### src/rtl/pirdsp_simd_lane_acc_pkg.sv
// Shared definitions for the SIMD lane accumulator: default geometry, the
// packed P word width, the packet FSM states and a lane extract helper.
package pirdsp_simd_pkg;

  localparam int DEF_LANES  = 4;
  localparam int DEF_LANE_W = 12;
  localparam int DEF_ACC_W  = 24;
  localparam int P_W        = 48;

  typedef enum logic [1:0] {ST_IDLE, ST_ACC, ST_HOLD} state_t;

  typedef logic [P_W-1:0]        p_word_t;
  typedef logic [DEF_LANE_W-1:0] lane_t;

  // Lane idx of a P word for the default lane width.
  function automatic lane_t lane_extract(input p_word_t p, input int unsigned idx);
    return lane_t'(p >> (idx * DEF_LANE_W));
  endfunction

endpackage

### src/rtl/pirdsp_simd_lane_acc_if.sv
// Beat stream in (s_*) and result vector out (m_*) for the lane accumulator.
// master: the side that produces P beats and consumes results.
// slave:  the accumulator itself.
interface pirdsp_simd_lane_acc_if
  import pirdsp_simd_pkg::*;
#(
  parameter int LANES = DEF_LANES,
  parameter int ACC_W = DEF_ACC_W
);
  logic                     s_valid;
  logic                     s_ready;
  logic [P_W-1:0]           s_p;
  logic                     s_last;
  logic                     m_valid;
  logic                     m_ready;
  logic [LANES*ACC_W-1:0]   m_data;
  logic [LANES-1:0]         m_sat;

  modport master (
    output s_valid, s_p, s_last, m_ready,
    input  s_ready, m_valid, m_data, m_sat
  );

  modport slave (
    input  s_valid, s_p, s_last, m_ready,
    output s_ready, m_valid, m_data, m_sat
  );
endinterface

### src/rtl/pirdsp_simd_lane_acc_lane_add.sv
// One lane: extend the lane product and the running sum to ACC_W+1 bits,
// add, then either clamp (PIRDSP_ACC_SAT_EN defined) or wrap modulo 2^ACC_W.
// Purely combinational. Without PIRDSP_ACC_SAT_EN the ovf output is constant 0.
module pirdsp_lane_add
  import pirdsp_simd_pkg::*;
#(
  parameter int LANE_W = DEF_LANE_W,
  parameter int ACC_W  = DEF_ACC_W
) (
  input  logic [ACC_W-1:0]  acc,
  input  logic [LANE_W-1:0] lane,
  input  logic              mode,
  output logic [ACC_W-1:0]  sum,
  output logic              ovf
);

  logic signed [ACC_W:0] acc_x;
  logic signed [ACC_W:0] lane_x;
  logic signed [ACC_W:0] sum_x;

  assign acc_x  = mode ? {acc[ACC_W-1], acc} : {1'b0, acc};
  assign lane_x = mode ? {{(ACC_W+1-LANE_W){lane[LANE_W-1]}}, lane}
                       : {{(ACC_W+1-LANE_W){1'b0}}, lane};
  assign sum_x  = acc_x + lane_x;

`ifdef PIRDSP_ACC_SAT_EN
  // Returns {clamped, value}. Signed overflow shows as the two top bits
  // disagreeing; unsigned operands are non-negative so only the carry matters.
  function automatic logic [ACC_W:0] sat_fn(input logic signed [ACC_W:0] s, input logic m);
    if (m) begin
      if (s[ACC_W] != s[ACC_W-1])
        return {1'b1, s[ACC_W], {(ACC_W-1){~s[ACC_W]}}};
    end else if (s[ACC_W]) begin
      return {1'b1, {ACC_W{1'b1}}};
    end
    return {1'b0, s[ACC_W-1:0]};
  endfunction

  assign {ovf, sum} = sat_fn(sum_x, mode);
`else
  function automatic logic [ACC_W-1:0] wrap_fn(input logic signed [ACC_W:0] s);
    return s[ACC_W-1:0];
  endfunction

  assign sum = wrap_fn(sum_x);
  assign ovf = 1'b0;
`endif

endmodule

### src/rtl/pirdsp_simd_lane_acc.sv
// Per-lane packet accumulator behind the pirdsp2 SIMD multiplier.
// Splits each 48-bit P beat into LANES products, accumulates them per lane
// until s_last, then presents the widened vector until the consumer takes it.
// Optional macro PIRDSP_ACC_SAT_EN: saturating lanes with sticky m_sat flags;
// otherwise lanes wrap and m_sat stays 0.
module pirdsp_simd_lane_acc
  import pirdsp_simd_pkg::*;
#(
  parameter int LANES  = DEF_LANES,
  parameter int LANE_W = DEF_LANE_W,
  parameter int ACC_W  = DEF_ACC_W
) (
  input  logic                   CLK,
  input  logic                   RST_N,
  input  logic                   cfg_signed,
  output logic                   busy,
  pirdsp_simd_lane_acc_if.slave  bus
);

  if (LANES * LANE_W != P_W) begin : g_bad_geometry
    $error("pirdsp_simd_lane_acc: LANES*LANE_W must equal 48");
  end
  if (ACC_W < LANE_W + 1) begin : g_bad_acc_w
    $error("pirdsp_simd_lane_acc: ACC_W must be at least LANE_W+1");
  end

  state_t                 state_q, state_d;
  logic                   mode_q;
  logic [ACC_W-1:0]       acc_q  [LANES];
  logic [ACC_W-1:0]       acc_in [LANES];
  logic [ACC_W-1:0]       sum_w  [LANES];
  logic [LANES-1:0]       sat_q;
  logic [LANES-1:0]       ovf_w;
  logic [LANES-1:0]       sat_nxt;
  logic [LANES*ACC_W-1:0] sum_pk;
  logic [LANES*ACC_W-1:0] m_data_q;
  logic [LANES-1:0]       m_sat_q;
  logic                   s_ready_c, m_valid_c, busy_c;
  logic                   first, accept, mode_eff;

  // A beat taken in IDLE opens a packet: it uses the live cfg_signed and
  // discards whatever the accumulators held before.
  assign first    = (state_q == ST_IDLE);
  assign accept   = bus.s_valid & s_ready_c;
  assign mode_eff = first ? cfg_signed : mode_q;

  for (genvar i = 0; i < LANES; i++) begin : g_lane
    assign acc_in[i]  = first ? '0 : acc_q[i];
    assign sat_nxt[i] = (first ? 1'b0 : sat_q[i]) | ovf_w[i];
    assign sum_pk[i*ACC_W +: ACC_W] = sum_w[i];

    pirdsp_lane_add #(
      .LANE_W (LANE_W),
      .ACC_W  (ACC_W)
    ) u_add (
      .acc  (acc_in[i]),
      .lane (bus.s_p[i*LANE_W +: LANE_W]),
      .mode (mode_eff),
      .sum  (sum_w[i]),
      .ovf  (ovf_w[i])
    );
  end

  // Packet state register.
  always_ff @(posedge CLK or negedge RST_N) begin
    if (!RST_N) state_q <= ST_IDLE;
    else        state_q <= state_d;
  end

  // Packet state transitions.
  always_comb begin
    state_d = state_q;
    case (state_q)
      ST_IDLE, ST_ACC: if (accept) state_d = bus.s_last ? ST_HOLD : ST_ACC;
      ST_HOLD:         if (bus.m_ready) state_d = ST_IDLE;
      default:         state_d = ST_IDLE;
    endcase
  end

  // Handshake outputs decoded from the state.
  always_comb begin
    s_ready_c = (state_q != ST_HOLD);
    m_valid_c = (state_q == ST_HOLD);
    busy_c    = (state_q != ST_IDLE);
  end

  // Accumulate stage: running sums, sticky clamp flags and the packet mode.
  always_ff @(posedge CLK or negedge RST_N) begin
    if (!RST_N) begin
      for (int i = 0; i < LANES; i++) acc_q[i] <= '0;
      sat_q  <= '0;
      mode_q <= 1'b0;
    end else if (accept) begin
      for (int i = 0; i < LANES; i++) acc_q[i] <= sum_w[i];
      sat_q <= sat_nxt;
      if (first) mode_q <= cfg_signed;
    end
  end

  // Result stage: captured only when the last beat lands, held until the next one.
  always_ff @(posedge CLK or negedge RST_N) begin
    if (!RST_N) begin
      m_data_q <= '0;
      m_sat_q  <= '0;
    end else if (accept && bus.s_last) begin
      m_data_q <= sum_pk;
      m_sat_q  <= sat_nxt;
    end
  end

  assign bus.s_ready = s_ready_c;
  assign bus.m_valid = m_valid_c;
  assign bus.m_data  = m_data_q;
  assign bus.m_sat   = m_sat_q;
  assign busy        = busy_c;

endmodule

### src/flat_wrapper.sv
// flat-port wrapper written by rule: the top's interface ports become plain ports
module pirdsp_simd_lane_acc_flat import pirdsp_simd_pkg::*;
#(
  parameter int LANES  = DEF_LANES,
  parameter int LANE_W = DEF_LANE_W,
  parameter int ACC_W  = DEF_ACC_W
)
  (CLK, RST_N, cfg_signed, busy, bus_s_valid, bus_s_p, bus_s_last, bus_m_ready, bus_s_ready, bus_m_valid, bus_m_data, bus_m_sat);
  pirdsp_simd_lane_acc_if #(.LANES(LANES), .ACC_W(ACC_W)) bus_i ();
  input  logic CLK;
  input  logic RST_N;
  input  logic cfg_signed;
  output logic busy;
  input wire logic [$bits(bus_i.s_valid)-1:0] bus_s_valid;
  input wire logic [$bits(bus_i.s_p)-1:0] bus_s_p;
  input wire logic [$bits(bus_i.s_last)-1:0] bus_s_last;
  input wire logic [$bits(bus_i.m_ready)-1:0] bus_m_ready;
  output wire logic [$bits(bus_i.s_ready)-1:0] bus_s_ready;
  output wire logic [$bits(bus_i.m_valid)-1:0] bus_m_valid;
  output wire logic [$bits(bus_i.m_data)-1:0] bus_m_data;
  output wire logic [$bits(bus_i.m_sat)-1:0] bus_m_sat;
  assign bus_i.s_valid = bus_s_valid;
  assign bus_i.s_p = bus_s_p;
  assign bus_i.s_last = bus_s_last;
  assign bus_i.m_ready = bus_m_ready;
  assign bus_s_ready = bus_i.s_ready;
  assign bus_m_valid = bus_i.m_valid;
  assign bus_m_data = bus_i.m_data;
  assign bus_m_sat = bus_i.m_sat;
  pirdsp_simd_lane_acc #(.LANES(LANES), .LANE_W(LANE_W), .ACC_W(ACC_W)) u_core (.CLK(CLK), .RST_N(RST_N), .cfg_signed(cfg_signed), .busy(busy), .bus(bus_i));
endmodule
### config.mk
export PLATFORM = ihp-sg13g2
export DESIGN_NAME = pirdsp_simd_lane_acc_flat
export DESIGN_NICKNAME = d
export VERILOG_FILES = /design/src/rtl/pirdsp_simd_lane_acc_pkg.sv /design/src/rtl/pirdsp_simd_lane_acc_if.sv /design/src/rtl/pirdsp_simd_lane_acc_lane_add.sv /design/src/rtl/pirdsp_simd_lane_acc.sv /design/src/flat_wrapper.sv
export SDC_FILE = /design/constraint.sdc
export NUM_CORES = 1
export LEC_CHECK = 0
export ABC_AREA = 1
export BUFFER_PORTS_ARGS = -buffer_cell sg13g2_buf_2
export CAP_MARGIN = 10
export CORE_MARGIN = 17
export CORE_UTILIZATION = 40
export CTS_CLUSTER_DIAMETER = 60
export DETAILED_ROUTE_END_ITERATION = 10
export PLACE_DENSITY_LB_ADDON = 0.08
export RECOVER_POWER = 50
export SYNTH_ARGS = -nofsm -noshare
export SYNTH_HDL_FRONTEND = slang
export SYNTH_SLANG_ARGS = --single-unit
### constraint.sdc
create_clock -name CLK -period 3.3 [get_ports CLK]
set_input_delay 0.495 -clock CLK [delete_from_list [all_inputs] [get_ports CLK]]
set_output_delay 0.495 -clock CLK [all_outputs]
set_load 0.01 [all_outputs]
==> results of run 1 <==
## layout make-up
type                    count  area [um^2]
fillers                  3101        26960
clock inverters             8        52.62
repair buffers            281         2141
multi-input cells        1009         9660
clock buffers              62         2464
flip-flops and latches    203         9945
inverters                 108        600.6
## power breakdown
group	internal [mW]	switching [mW]
combinational	1.19	1.68
clock	2.38	0.947
sequential	4.78	0.357
total	8.35	2.99
## cell families after synthesis
logic type | Yosys count
compound gates | 275
simple gates | 590
mux | 18
flops | 203
xor+xnor | 126
buf+inv | 173
## flip-flops by register name, indices dropped and copies added, names as in the netlist
signal and flops:
u_core.acc_q 96, u_core.bus.m_data 96, u_core.bus.m_sat 4, u_core.sat_q 4, u_core.state_q 2, u_core.mode_q 1
## worst reg2reg max path, delay by kind of cell (launching register included)
kind	cells	stage delay (ns)
AO/OA/AOI/OAI	1	0.11
buffers and inverters	2	0.31
flip-flops	1	0.21
AND/OR/NAND/NOR	26	1.99
## synthesized netlist by cell type (18+ instances only)
cell type	n	area [um^2]
a21oi_1	155	1406
dfrbpq_1	203	9945
xor2_1	18	261.3
xnor2_1	108	1568
inv_1	105	571.5
nor2_1	155	1125
mux2_1	18	326.6
buf_1	38	275.8
nand3_1	84	762.0
nand2_1	161	1168
nor2b_1	53	480.8
nand2_2	53	577.0
nor3_1	30	272.2
nand2b_1	28	254.0
o21ai_1	111	1007
## layer usage
layer	vias up	GRT usage, %	routed length (um)
Metal5	-	0	4
Metal4	2	0	292
Metal3	62	13.30	18910
Metal2	4205	18.24	20980
Metal1	5221	-	-
## path summary, 6_finish.rpt
check                             startpoint                    end  slack, ns  cells after the start
max in group asynchronous              RST_N  u_core.bus.m_data[55]       1.84                      5
setup reg to reg           u_core.state_q[0]       u_core.acc_q[94]       0.57                     29
hold reg to reg              u_core.sat_q[1]        u_core.sat_q[1]       0.27                      2
min in group asynchronous              RST_N  u_core.bus.m_data[10]       0.54                      1
hold / removal               u_core.sat_q[1]        u_core.sat_q[1]       0.27                      2
setup / recovery           u_core.state_q[0]       u_core.acc_q[94]       0.57                     29
## metrics by stage
stage / total power, mW / worst slack, ns / utilization [%]
after global routing: 11.98 / 0.09041 / 47.98
after CTS: 11.56 / 0.5070 / 48.34
final: 11.34 / 0.5681 / 47.98
after detailed placement: 8.203 / 0.4925 / 43.48
after floorplan: 7.179 / 0.8372 / -
after global placement: 8.185 / 0.5226 / 43.48
==> flow_metrics.env, run 1 <==
export IMPL_crit_required_ns=3.49
export IMPL_start_kind="flip-flop"
export IMPL_rsz0062_at_grt="false"
export IMPL_hold_ws_ns=0.2684
export IMPL_postRouteAntennaNets=0
export IMPL_synth_compound_area_share_pct=12.12
export IMPL_cp_arrival_ns=2.92
export IMPL_htreeDepth=3
export IMPL_dp_hpwl_um=31790
export IMPL_dp_cells=1601
export IMPL_ys_warn_count=1
export IMPL_fin_cells=1671
export IMPL_io_buffers=156
export IMPL_core_um2=51820
export IMPL_synth_simple_area_share_pct=23.75
export IMPL_hold_path_class="reg -> reg"
export IMPL_avgSynthCellArea_um2=15.12
export IMPL_layout_commonest_cell="buf_1"
export IMPL_drc=0
export IMPL_syn_area_um2=20940
export IMPL_die_h_um=262.8
export IMPL_synth_flop_cell="dfrbpq_1"
export IMPL_drv_fanout=0
export IMPL_worst_slew_pin_slew_ns=0.4096
export IMPL_drt_total_wl_um=40190
export IMPL_syn_nets=1439
export IMPL_numCtsBuffers=43
export IMPL_synthCells=1385
export IMPL_synth_seq_cells=203
export IMPL_clk_latency_ns=0.31
export IMPL_cp_end_kind="flip-flop"
export IMPL_drtIter0Drc=359
export IMPL_period_needed_ns=2.732
export IMPL_start_util_pct=40.40
export IMPL_cts_sinks=203
export IMPL_slew_violations=0
export IMPL_wire_per_inst_um=24.05
export IMPL_final_area_um2=24860
export IMPL_crit_type="reg -> reg"
export IMPL_crit_path_max_fanout=8
export IMPL_area_growth_pct=18.75
export IMPL_cts_tree="done"
export IMPL_p_per_area_nw_per_um2=455.9
export IMPL_vias=9490
export IMPL_ir_drop_uv=12940
export IMPL_worstPathBufferInverterCount=2
export IMPL_cts_hold_buffers=0
export IMPL_num_antenna_cells=0
export IMPL_min_period_over_period_pct=82.78
export IMPL_cts_resized=0
export IMPL_grt_usage_pct=7.771
export IMPL_critical_path_top_delay_family="simple AND/OR/NAND/NOR gates"
export IMPL_place_gp_congestion=0.5146
export IMPL_antenna_found_initial=0
export IMPL_run_status="finished clean"
export IMPL_grt_max_degree=9
export IMPL_slew_headroom_pct=83.66
export IMPL_cts_setup_buffers=0
export IMPL_synth_mux_area_share_pct=1.560
export IMPL_drv_cap=0
export IMPL_final_hold_viol_count=0
export IMPL_max_stage_delay_ns=0.21
export IMPL_layout_common_cells="buf_1, dfrbpq_1, nand2_1"
export IMPL_nWellTaps=0
export IMPL_vias_per_cell=5.679
export IMPL_row_count=60
export IMPL_grt_pass1_vias=10080
export IMPL_grt_pass1_wl_um=64840
export IMPL_dr_pass1_iters=4
export IMPL_ys_types=31
export IMPL_cpMaxStageDelayCell="dfrbpq_1"
export IMPL_clock_fmax_ghz=0.3660
export IMPL_cts_buffer_depth=3
export IMPL_fin_nets=1700
export IMPL_die_x_um=262.8
export IMPL_setup_viol=0
export IMPL_gr_total_overflow=0
export IMPL_ioPinCount=157
export IMPL_tns_ns=0
export IMPL_dieArea_um2=69050
export IMPL_fin_skew_ns=0.01090
export IMPL_yosysSeqAreaShare_pct=47.50
export IMPL_p_leak_nw=1835
export IMPL_root_buffer="buf_8"
export IMPL_postPlaceCellArea_um2=22530
export IMPL_synth_comb_area_leader="simple AND/OR/NAND/NOR gates"
export IMPL_path_clk_slew_ns=0.03
export IMPL_synth_xor_area_share_pct=8.736
export IMPL_drive_gt1_share_pct=11.43
(Power assumes the default switching activity.)
==> inputs of run 2 (changes only) <==
Settings changed: ABC_AREA 1 to 0.
Clock period 3.3 ns to 2.25 ns, I/O delays scaled along.
==> run 2 against run 1 <==
Against the previous run: clock skew fell by 0.0040 ns; routed wire length increased by 60%; largest cell class is now multi-input gates; critical path type unchanged; clock power rose by 58%.
==> flow_metrics.env, run 2 <==
export IMPL_clk_latency_ns=0.32
export IMPL_root_buffer="buf_8"
export IMPL_period_needed_ns=2.113
export IMPL_path_clk_slew_ns=0.03
export IMPL_htreeDepth=3
export IMPL_drt_total_wl_um=64260
export IMPL_drv_cap=0
export IMPL_drv_fanout=0
export IMPL_multi_input_area_um2=15430
export IMPL_grt_max_degree=9
export IMPL_postRouteAntennaNets=0
export IMPL_yosys_top_cells_count="o21ai_1, nand2_1, dfrbpq_1, buf_1, nor2_1"
export IMPL_yosysSeqAreaShare_pct=35.24
export IMPL_max_stage_delay_ns=0.26
export IMPL_wire_per_inst_um=27.10
export IMPL_switching_share_pct=31.16
export IMPL_cp_cell_sequence="nor2_2 -> buf_8 -> mux2_2 -> a21oi_2 -> or4_1 -> nand2_2 -> nand3_1 -> nand4_1 -> nor4_1 -> buf_4 -> o21ai_1 -> buf_2 -> xor2_1 -> o21ai_1"
export IMPL_dr_pass1_iters=5
export IMPL_rsz0062_at_grt="true"
export IMPL_postPlaceCellArea_um2=29360
export IMPL_slew_violations=0
export IMPL_crit_path_max_fanout=7
export IMPL_numCtsBuffers=47
export IMPL_fillers=4304
export IMPL_drtIter0Drc=869
export IMPL_run_status="finished clean"
export IMPL_fin_skew_ns=0.006934
export IMPL_num_antenna_cells=0
export IMPL_path_common_cell="o21ai_1"
export IMPL_clock_fmax_ghz=0.4733
export IMPL_die_x_um=299.6
export IMPL_yosysTopAreaCellShare_pct=35.24
export IMPL_p_per_area_nw_per_um2=606.4
export IMPL_layout_common_cells="buf_1, o21ai_1, nand2_1"
export IMPL_p_seq_share_pct=40.5
export IMPL_syn_nets=2159
export IMPL_row_count=69
export IMPL_cts_sinks=203
export IMPL_p_sw_mw=6.076
export IMPL_die_h_um=299.6
export IMPL_fin_ws_ns=0.1370
export IMPL_hold_path_class="in -> reg"
export IMPL_gr_total_overflow=0
export IMPL_synth_seq_cells=203
export IMPL_nWellTaps=0
export IMPL_ir_drop_uv=7200
export IMPL_vias_per_cell=6.328
export IMPL_final_area_um2=32150
export IMPL_core_um2=69110
export IMPL_hold_ws_ns=0.2055
export IMPL_antenna_found_initial=0
export IMPL_synth_largest_area_cell="dfrbpq_1"
export IMPL_dp_hpwl_um=49990
export IMPL_seq_area_um2=9945
export IMPL_avgSynthCellArea_um2=13.41
export IMPL_cts_buffer_depth=3
export IMPL_ys_types=38
export IMPL_synth_comb_area_leader="simple AND/OR/NAND/NOR gates"
export IMPL_grt_usage_pct=9.280
export IMPL_drive_gt1_share_pct=8.688
export IMPL_worst_slew_pin_slew_ns=0.4807
export IMPL_layout_commonest_cell="buf_1"
export IMPL_start_util_pct=40.84
export IMPL_p_int_mw=13.42
export IMPL_vias=15000
export IMPL_fin_nets=2397
export IMPL_fin_cells=2371
export IMPL_area_growth_pct=13.92
export IMPL_synthCells=2105
export IMPL_io_buffers=156
export IMPL_cp_arrival_ns=2.30
export IMPL_min_period_over_period_pct=93.91
export IMPL_critical_path_top_delay_family="simple AND/OR/NAND/NOR gates"
export IMPL_post_route_util_pct=46.53
export IMPL_final_hold_viol_count=0
export IMPL_ioPinCount=157
export IMPL_crit_type="reg -> reg"
export IMPL_crit_required_ns=2.44
export IMPL_synth_xor_area_share_pct=6.738
export IMPL_synth_area_top_cells="dfrbpq_1, o21ai_1, nand2_1"
export IMPL_cp_end_kind="flip-flop"
export IMPL_ys_warn_count=1
export IMPL_grt_pass1_vias=15040
export IMPL_grt_pass1_wl_um=100900
export IMPL_start_kind="flip-flop"
export IMPL_place_ws_ns=-0.04241
export IMPL_synth_simple_area_share_pct=24.57
export IMPL_finalPower_mw=19.50
export IMPL_clock_power_share_pct=27.0
export IMPL_place_gp_congestion=0.4781
export IMPL_synth_flop_cell="dfrbpq_1"
export IMPL_setup_viol=0
export IMPL_dp_cells=2278
export IMPL_tns_ns=0
export IMPL_cpMaxStageDelayCell="mux2_2"
export IMPL_yosysMostFrequentCell="o21ai_1"
export IMPL_comb_power_share_pct=32.5
export IMPL_syn_area_um2=28220
export IMPL_synth_mux_area_share_pct=3.221
export IMPL_slew_headroom_pct=80.83
export IMPL_cts_hold_buffers=0
export IMPL_worstPathBufferInverterCount=3
export IMPL_p_leak_nw=2468
export IMPL_dieArea_um2=89780
export IMPL_synth_compound_area_share_pct=19.70
export IMPL_drc=0
export IMPL_cts_tree="done"
==> run 2: cell count changes after synthesis, moves of 32 or more <==
cell	delta
and2_1	+50
nand2_1	+103
o21ai_1	+172
buf_2	+50
buf_1	+140
a22oi_1	+54
inv_1	-32
a21o_1	+42
nand2_2	-51
a221oi_1	+35
==> run 2: power by group through the flow <==
| stage | registers (mW) | logic [mW] | clock network (mW) |
|---|---|---|---|
| finish | 7.90 | 6.33 | 5.27 |
| global route | 8.10 | 7.11 | 5.49 |
| CTS | 7.93 | 6.42 | 5.31 |
| detailed placement | 7.94 | 6.41 | 0 |
| global placement | 7.94 | 6.31 | 0 |
| floorplan | 7.44 | 5.14 | 0 |
==> run 2: per-layer routing <==
metal	vias up	wire [um]	track usage (%)	share of wire, %
Metal5	-	0	0	0
Metal4	0	1937	0.1563	3.0
Metal3	316	28740	15.14	45
Metal2	6894	33580	22.53	52
Metal1	7794	-	-	-
==> run 2: final cells by class <==
cell class,count,share of cell area (%)
Timing Repair Buffer,469,11.33
Clock buffer,68,8.307
Inverter,74,1.258
Clock inverter,9,0.1919
Sequential cell,203,30.93
Multi-Input combinational cell,1548,47.98
==> run 2: final timing paths <==
check / slack, ns / end / depth (start not counted) / startpoint
worst max-delay path: 0.14 / u_core.bus.m_data[69] / 14 / u_core.state_q[1]
worst min-delay path: 0.21 / u_core.state_q[1] / 2 / bus_m_ready
worst max register to register: 0.14 / u_core.bus.m_data[69] / 14 / u_core.state_q[1]
worst min register to register: 0.28 / u_core.bus.m_data[25] / 2 / u_core.bus.m_data[25]
min in group asynchronous: 0.63 / u_core.acc_q[12] / 1 / RST_N
max in group asynchronous: 0.86 / u_core.acc_q[73] / 4 / RST_N
==> run 2: cells by family after synthesis <==
logic type / Yosys count
multiplexers: 49
flip-flops: 203
AND/OR/NAND/NOR: 807
buffers and inverters: 354
XOR/XNOR: 131
AO/OA/AOI/OAI: 561
==> run 2: worst register-to-register path, stage delays in order (launching register included) <==
cell and delay, ns:
dfrbpq_1 0.19, nor2_2 0.11, buf_8 0.13, mux2_2 0.26, a21oi_2 0.12, or4_1 0.12, nand2_2 0.10, nand3_1 0.07
nand4_1 0.13, nor4_1 0.18, buf_4 0.17, o21ai_1 0.11, buf_2 0.10, xor2_1 0.10, o21ai_1 0.09
==> run 2: repair_timing <==
item / in CTS / in global routing
resized for setup: 0 / 25
setup buffers: 0 / 16
setup endpoints to repair: 0 / 70
==> inputs of run 3 (changes only) <==
Settings changed: ABC_AREA 0 to 1, CAP_MARGIN 10 to not set.
==> run 3 against run 2 <==
Against the previous run: the run now ends with setup timing unresolved; worst setup slack lost 0.61 ns; via count decreased by 29%; sequential share of layout area increased by 5.4 points; die area down 23%; non-clock buffer count rose by 164; hold slack gained 0.060 ns; clock skew hardly changed; utilization up 6.3 points; clock-buffer cell count fell by 25.
==> flow_metrics.env, run 3 (synthesis gave the netlist of run 1 again) <==
export IMPL_min_period_over_period_pct=121.2
export IMPL_drv_cap=0
export IMPL_p_leak_nw=1693
export IMPL_numCtsBuffers=41
export IMPL_switching_share_pct=27.52
export IMPL_dp_hpwl_um=33680
export IMPL_cpMaxStageDelayCell="dfrbpq_2"
export IMPL_die_x_um=262.8
export IMPL_fin_ws_ns=-0.4769
export IMPL_critPathLaunch="u_core.state_q[0]"
export IMPL_root_buffer="buf_8"
export IMPL_crit_path_end="u_core.acc_q[27]"
export IMPL_htreeDepth=3
export IMPL_cts_sinks=203
export IMPL_crit_type="reg -> reg"
export IMPL_vias=10660
export IMPL_rsz0062_at_grt="true"
export IMPL_drive_gt1_share_pct=17.50
export IMPL_dieArea_um2=69050
export IMPL_slew_violations=0
export IMPL_drtIter0Drc=429
export IMPL_io_buffers=156
export IMPL_max_stage_delay_ns=0.19
export IMPL_core_um2=51820
export IMPL_rr_worst_depth=30
export IMPL_grt_pass1_vias=11070
export IMPL_cp_arrival_ns=2.90
export IMPL_layout_common_cells="buf_1, dfrbpq_1, buf_2"
export IMPL_final_hold_viol_count=0
export IMPL_start_kind="flip-flop"
export IMPL_p_seq_share_pct=45.3
export IMPL_cts_tree="done"
export IMPL_path_clk_slew_ns=0.02
export IMPL_fin_nets=2050
export IMPL_fin_skew_ns=0.007131
export IMPL_setup_viol=53
export IMPL_p_per_area_nw_per_um2=607.6
export IMPL_run_status="finished, violations left"
export IMPL_place_ws_ns=-0.2788
export IMPL_nWellTaps=0
export IMPL_r2r_end="u_core.acc_q[27]"
export IMPL_postRouteAntennaNets=0
export IMPL_ir_drop_uv=9286
export IMPL_p_sw_mw=4.575
export IMPL_cp_end_kind="flip-flop"
export IMPL_num_antenna_cells=0
export IMPL_grt_usage_pct=8.303
export IMPL_place_gp_congestion=0.5030
export IMPL_gr_total_overflow=0
export IMPL_start_util_pct=40.40
export IMPL_finalPower_mw=16.62
export IMPL_die_h_um=262.8
export IMPL_clk_latency_ns=0.29
export IMPL_dr_pass1_iters=5
export IMPL_layout_commonest_cell="buf_1"
export IMPL_period_needed_ns=2.727
export IMPL_path_common_cell="buf_1"
export IMPL_antenna_found_initial=0
export IMPL_grt_max_degree=9
export IMPL_ioPinCount=157
export IMPL_crit_required_ns=2.42
export IMPL_rrSetupSlack_ns=-0.48
export IMPL_crit_path_max_fanout=6
export IMPL_wire_per_inst_um=22.19
export IMPL_vias_per_cell=5.299
export IMPL_p_int_mw=12.05
export IMPL_comb_power_share_pct=32.3
export IMPL_violations="setup timing"
export IMPL_drv_fanout=0
export IMPL_hold_path_class="in -> reg"
export IMPL_fillers=3024
export IMPL_drc=0
export IMPL_clock_fmax_ghz=0.3667
export IMPL_worst_slew_pin_slew_ns=0.2620
export IMPL_slew_headroom_pct=89.55
export IMPL_area_growth_pct=30.69
export IMPL_row_count=60
export IMPL_cts_buffer_depth=3
export IMPL_grt_pass1_wl_um=69360
export IMPL_clock_power_share_pct=22.4
export IMPL_reg2reg_from="u_core.state_q[0]"
export IMPL_drt_total_wl_um=44630
## run 3: cell types whose count changed in the layout (fill, tap and decap cells not counted), sizes merged, moves of 35 or more
cell / change
nand2: -52
buf: +139
a21o: -43
inv: +40
a221oi: -35
and2: -50
a22oi: -54
o21ai: -172
## run 3: worst min-delay path by stage
stage,start,endpoint,slack (ns),cells after the start
global route,bus_s_valid,u_core.sat_q[2],0.24,2
CTS,bus_s_valid,u_core.sat_q[3],0.24,2
global placement,u_core.sat_q[1],u_core.sat_q[1],0.26,2
finish,bus_s_last,u_core.state_q[1],0.27,3
floorplan,u_core.sat_q[0],u_core.sat_q[0],0.25,2
detailed placement,u_core.sat_q[3],u_core.sat_q[3],0.26,2
## run 3: cell type report
cell class / count / area [um^2] / area share, %
clock inverters: 15 / 128.8 / 0.4708
repair buffers: 633 / 5151 / 18.83
flip-flops and latches: 203 / 9948 / 36.36
multi-input cells: 1009 / 9792 / 35.79
clock buffers: 43 / 1733 / 6.333
inverters: 108 / 607.8 / 2.221
## run 3: per-stage QoR
stage	instances	instance area (um^2)	hold slack [ns]	util, %	TNS [ns]
global route	2011	27360	0.2378	52.80	-25.10
finish	2011	27360	0.2653	52.80	-8.593
floorplan	1385	20950	0.2485	-	-0.03431
detailed placement	1795	24050	0.2614	46.41	-6.830
global placement	1795	24050	0.2600	46.41	-4.896
CTS	1987	27010	0.2390	52.13	-6.197
## run 3: power by group through the flow
stage,registers [mW],clock network (mW),logic (mW)
6_report,7.53,3.72,5.38
4_1_cts,7.55,3.78,5.25
5_1_grt,7.67,3.92,6.07
3_5_place_dp,7.57,0,4.88
3_3_place_gp,7.57,0,4.82
2_1_floorplan,7.60,0,2.94
## run 3: worst max-delay path: cells and delay by family, from the launching register on
family	cells	cell delay, ns
AOI/OAI and AO/OA	3	0.35
xor gates and xnor gates	1	0.09
buffers and inverters	24	1.81
DFF	1	0.19
muxes	1	0.11
and+or+nand+nor	1	0.06
## run 3: metal layers
layer,vias to the layer above,global-route usage [%],routed length (um)
Metal5,-,0,0
Metal1,5903,-,-
Metal3,150,13.91,19890
Metal4,0,0.1371,1154
Metal2,4604,19.73,23580
## run 3: what timing repair did
item / in CTS / in global routing
setup buffers: 135 / 102
setup endpoints to repair: 44 / 87
gates cloned: 0 / 0
pin swaps: 23 / 42
hold buffers: 0 / 0
gates resized for setup: 29 / 41
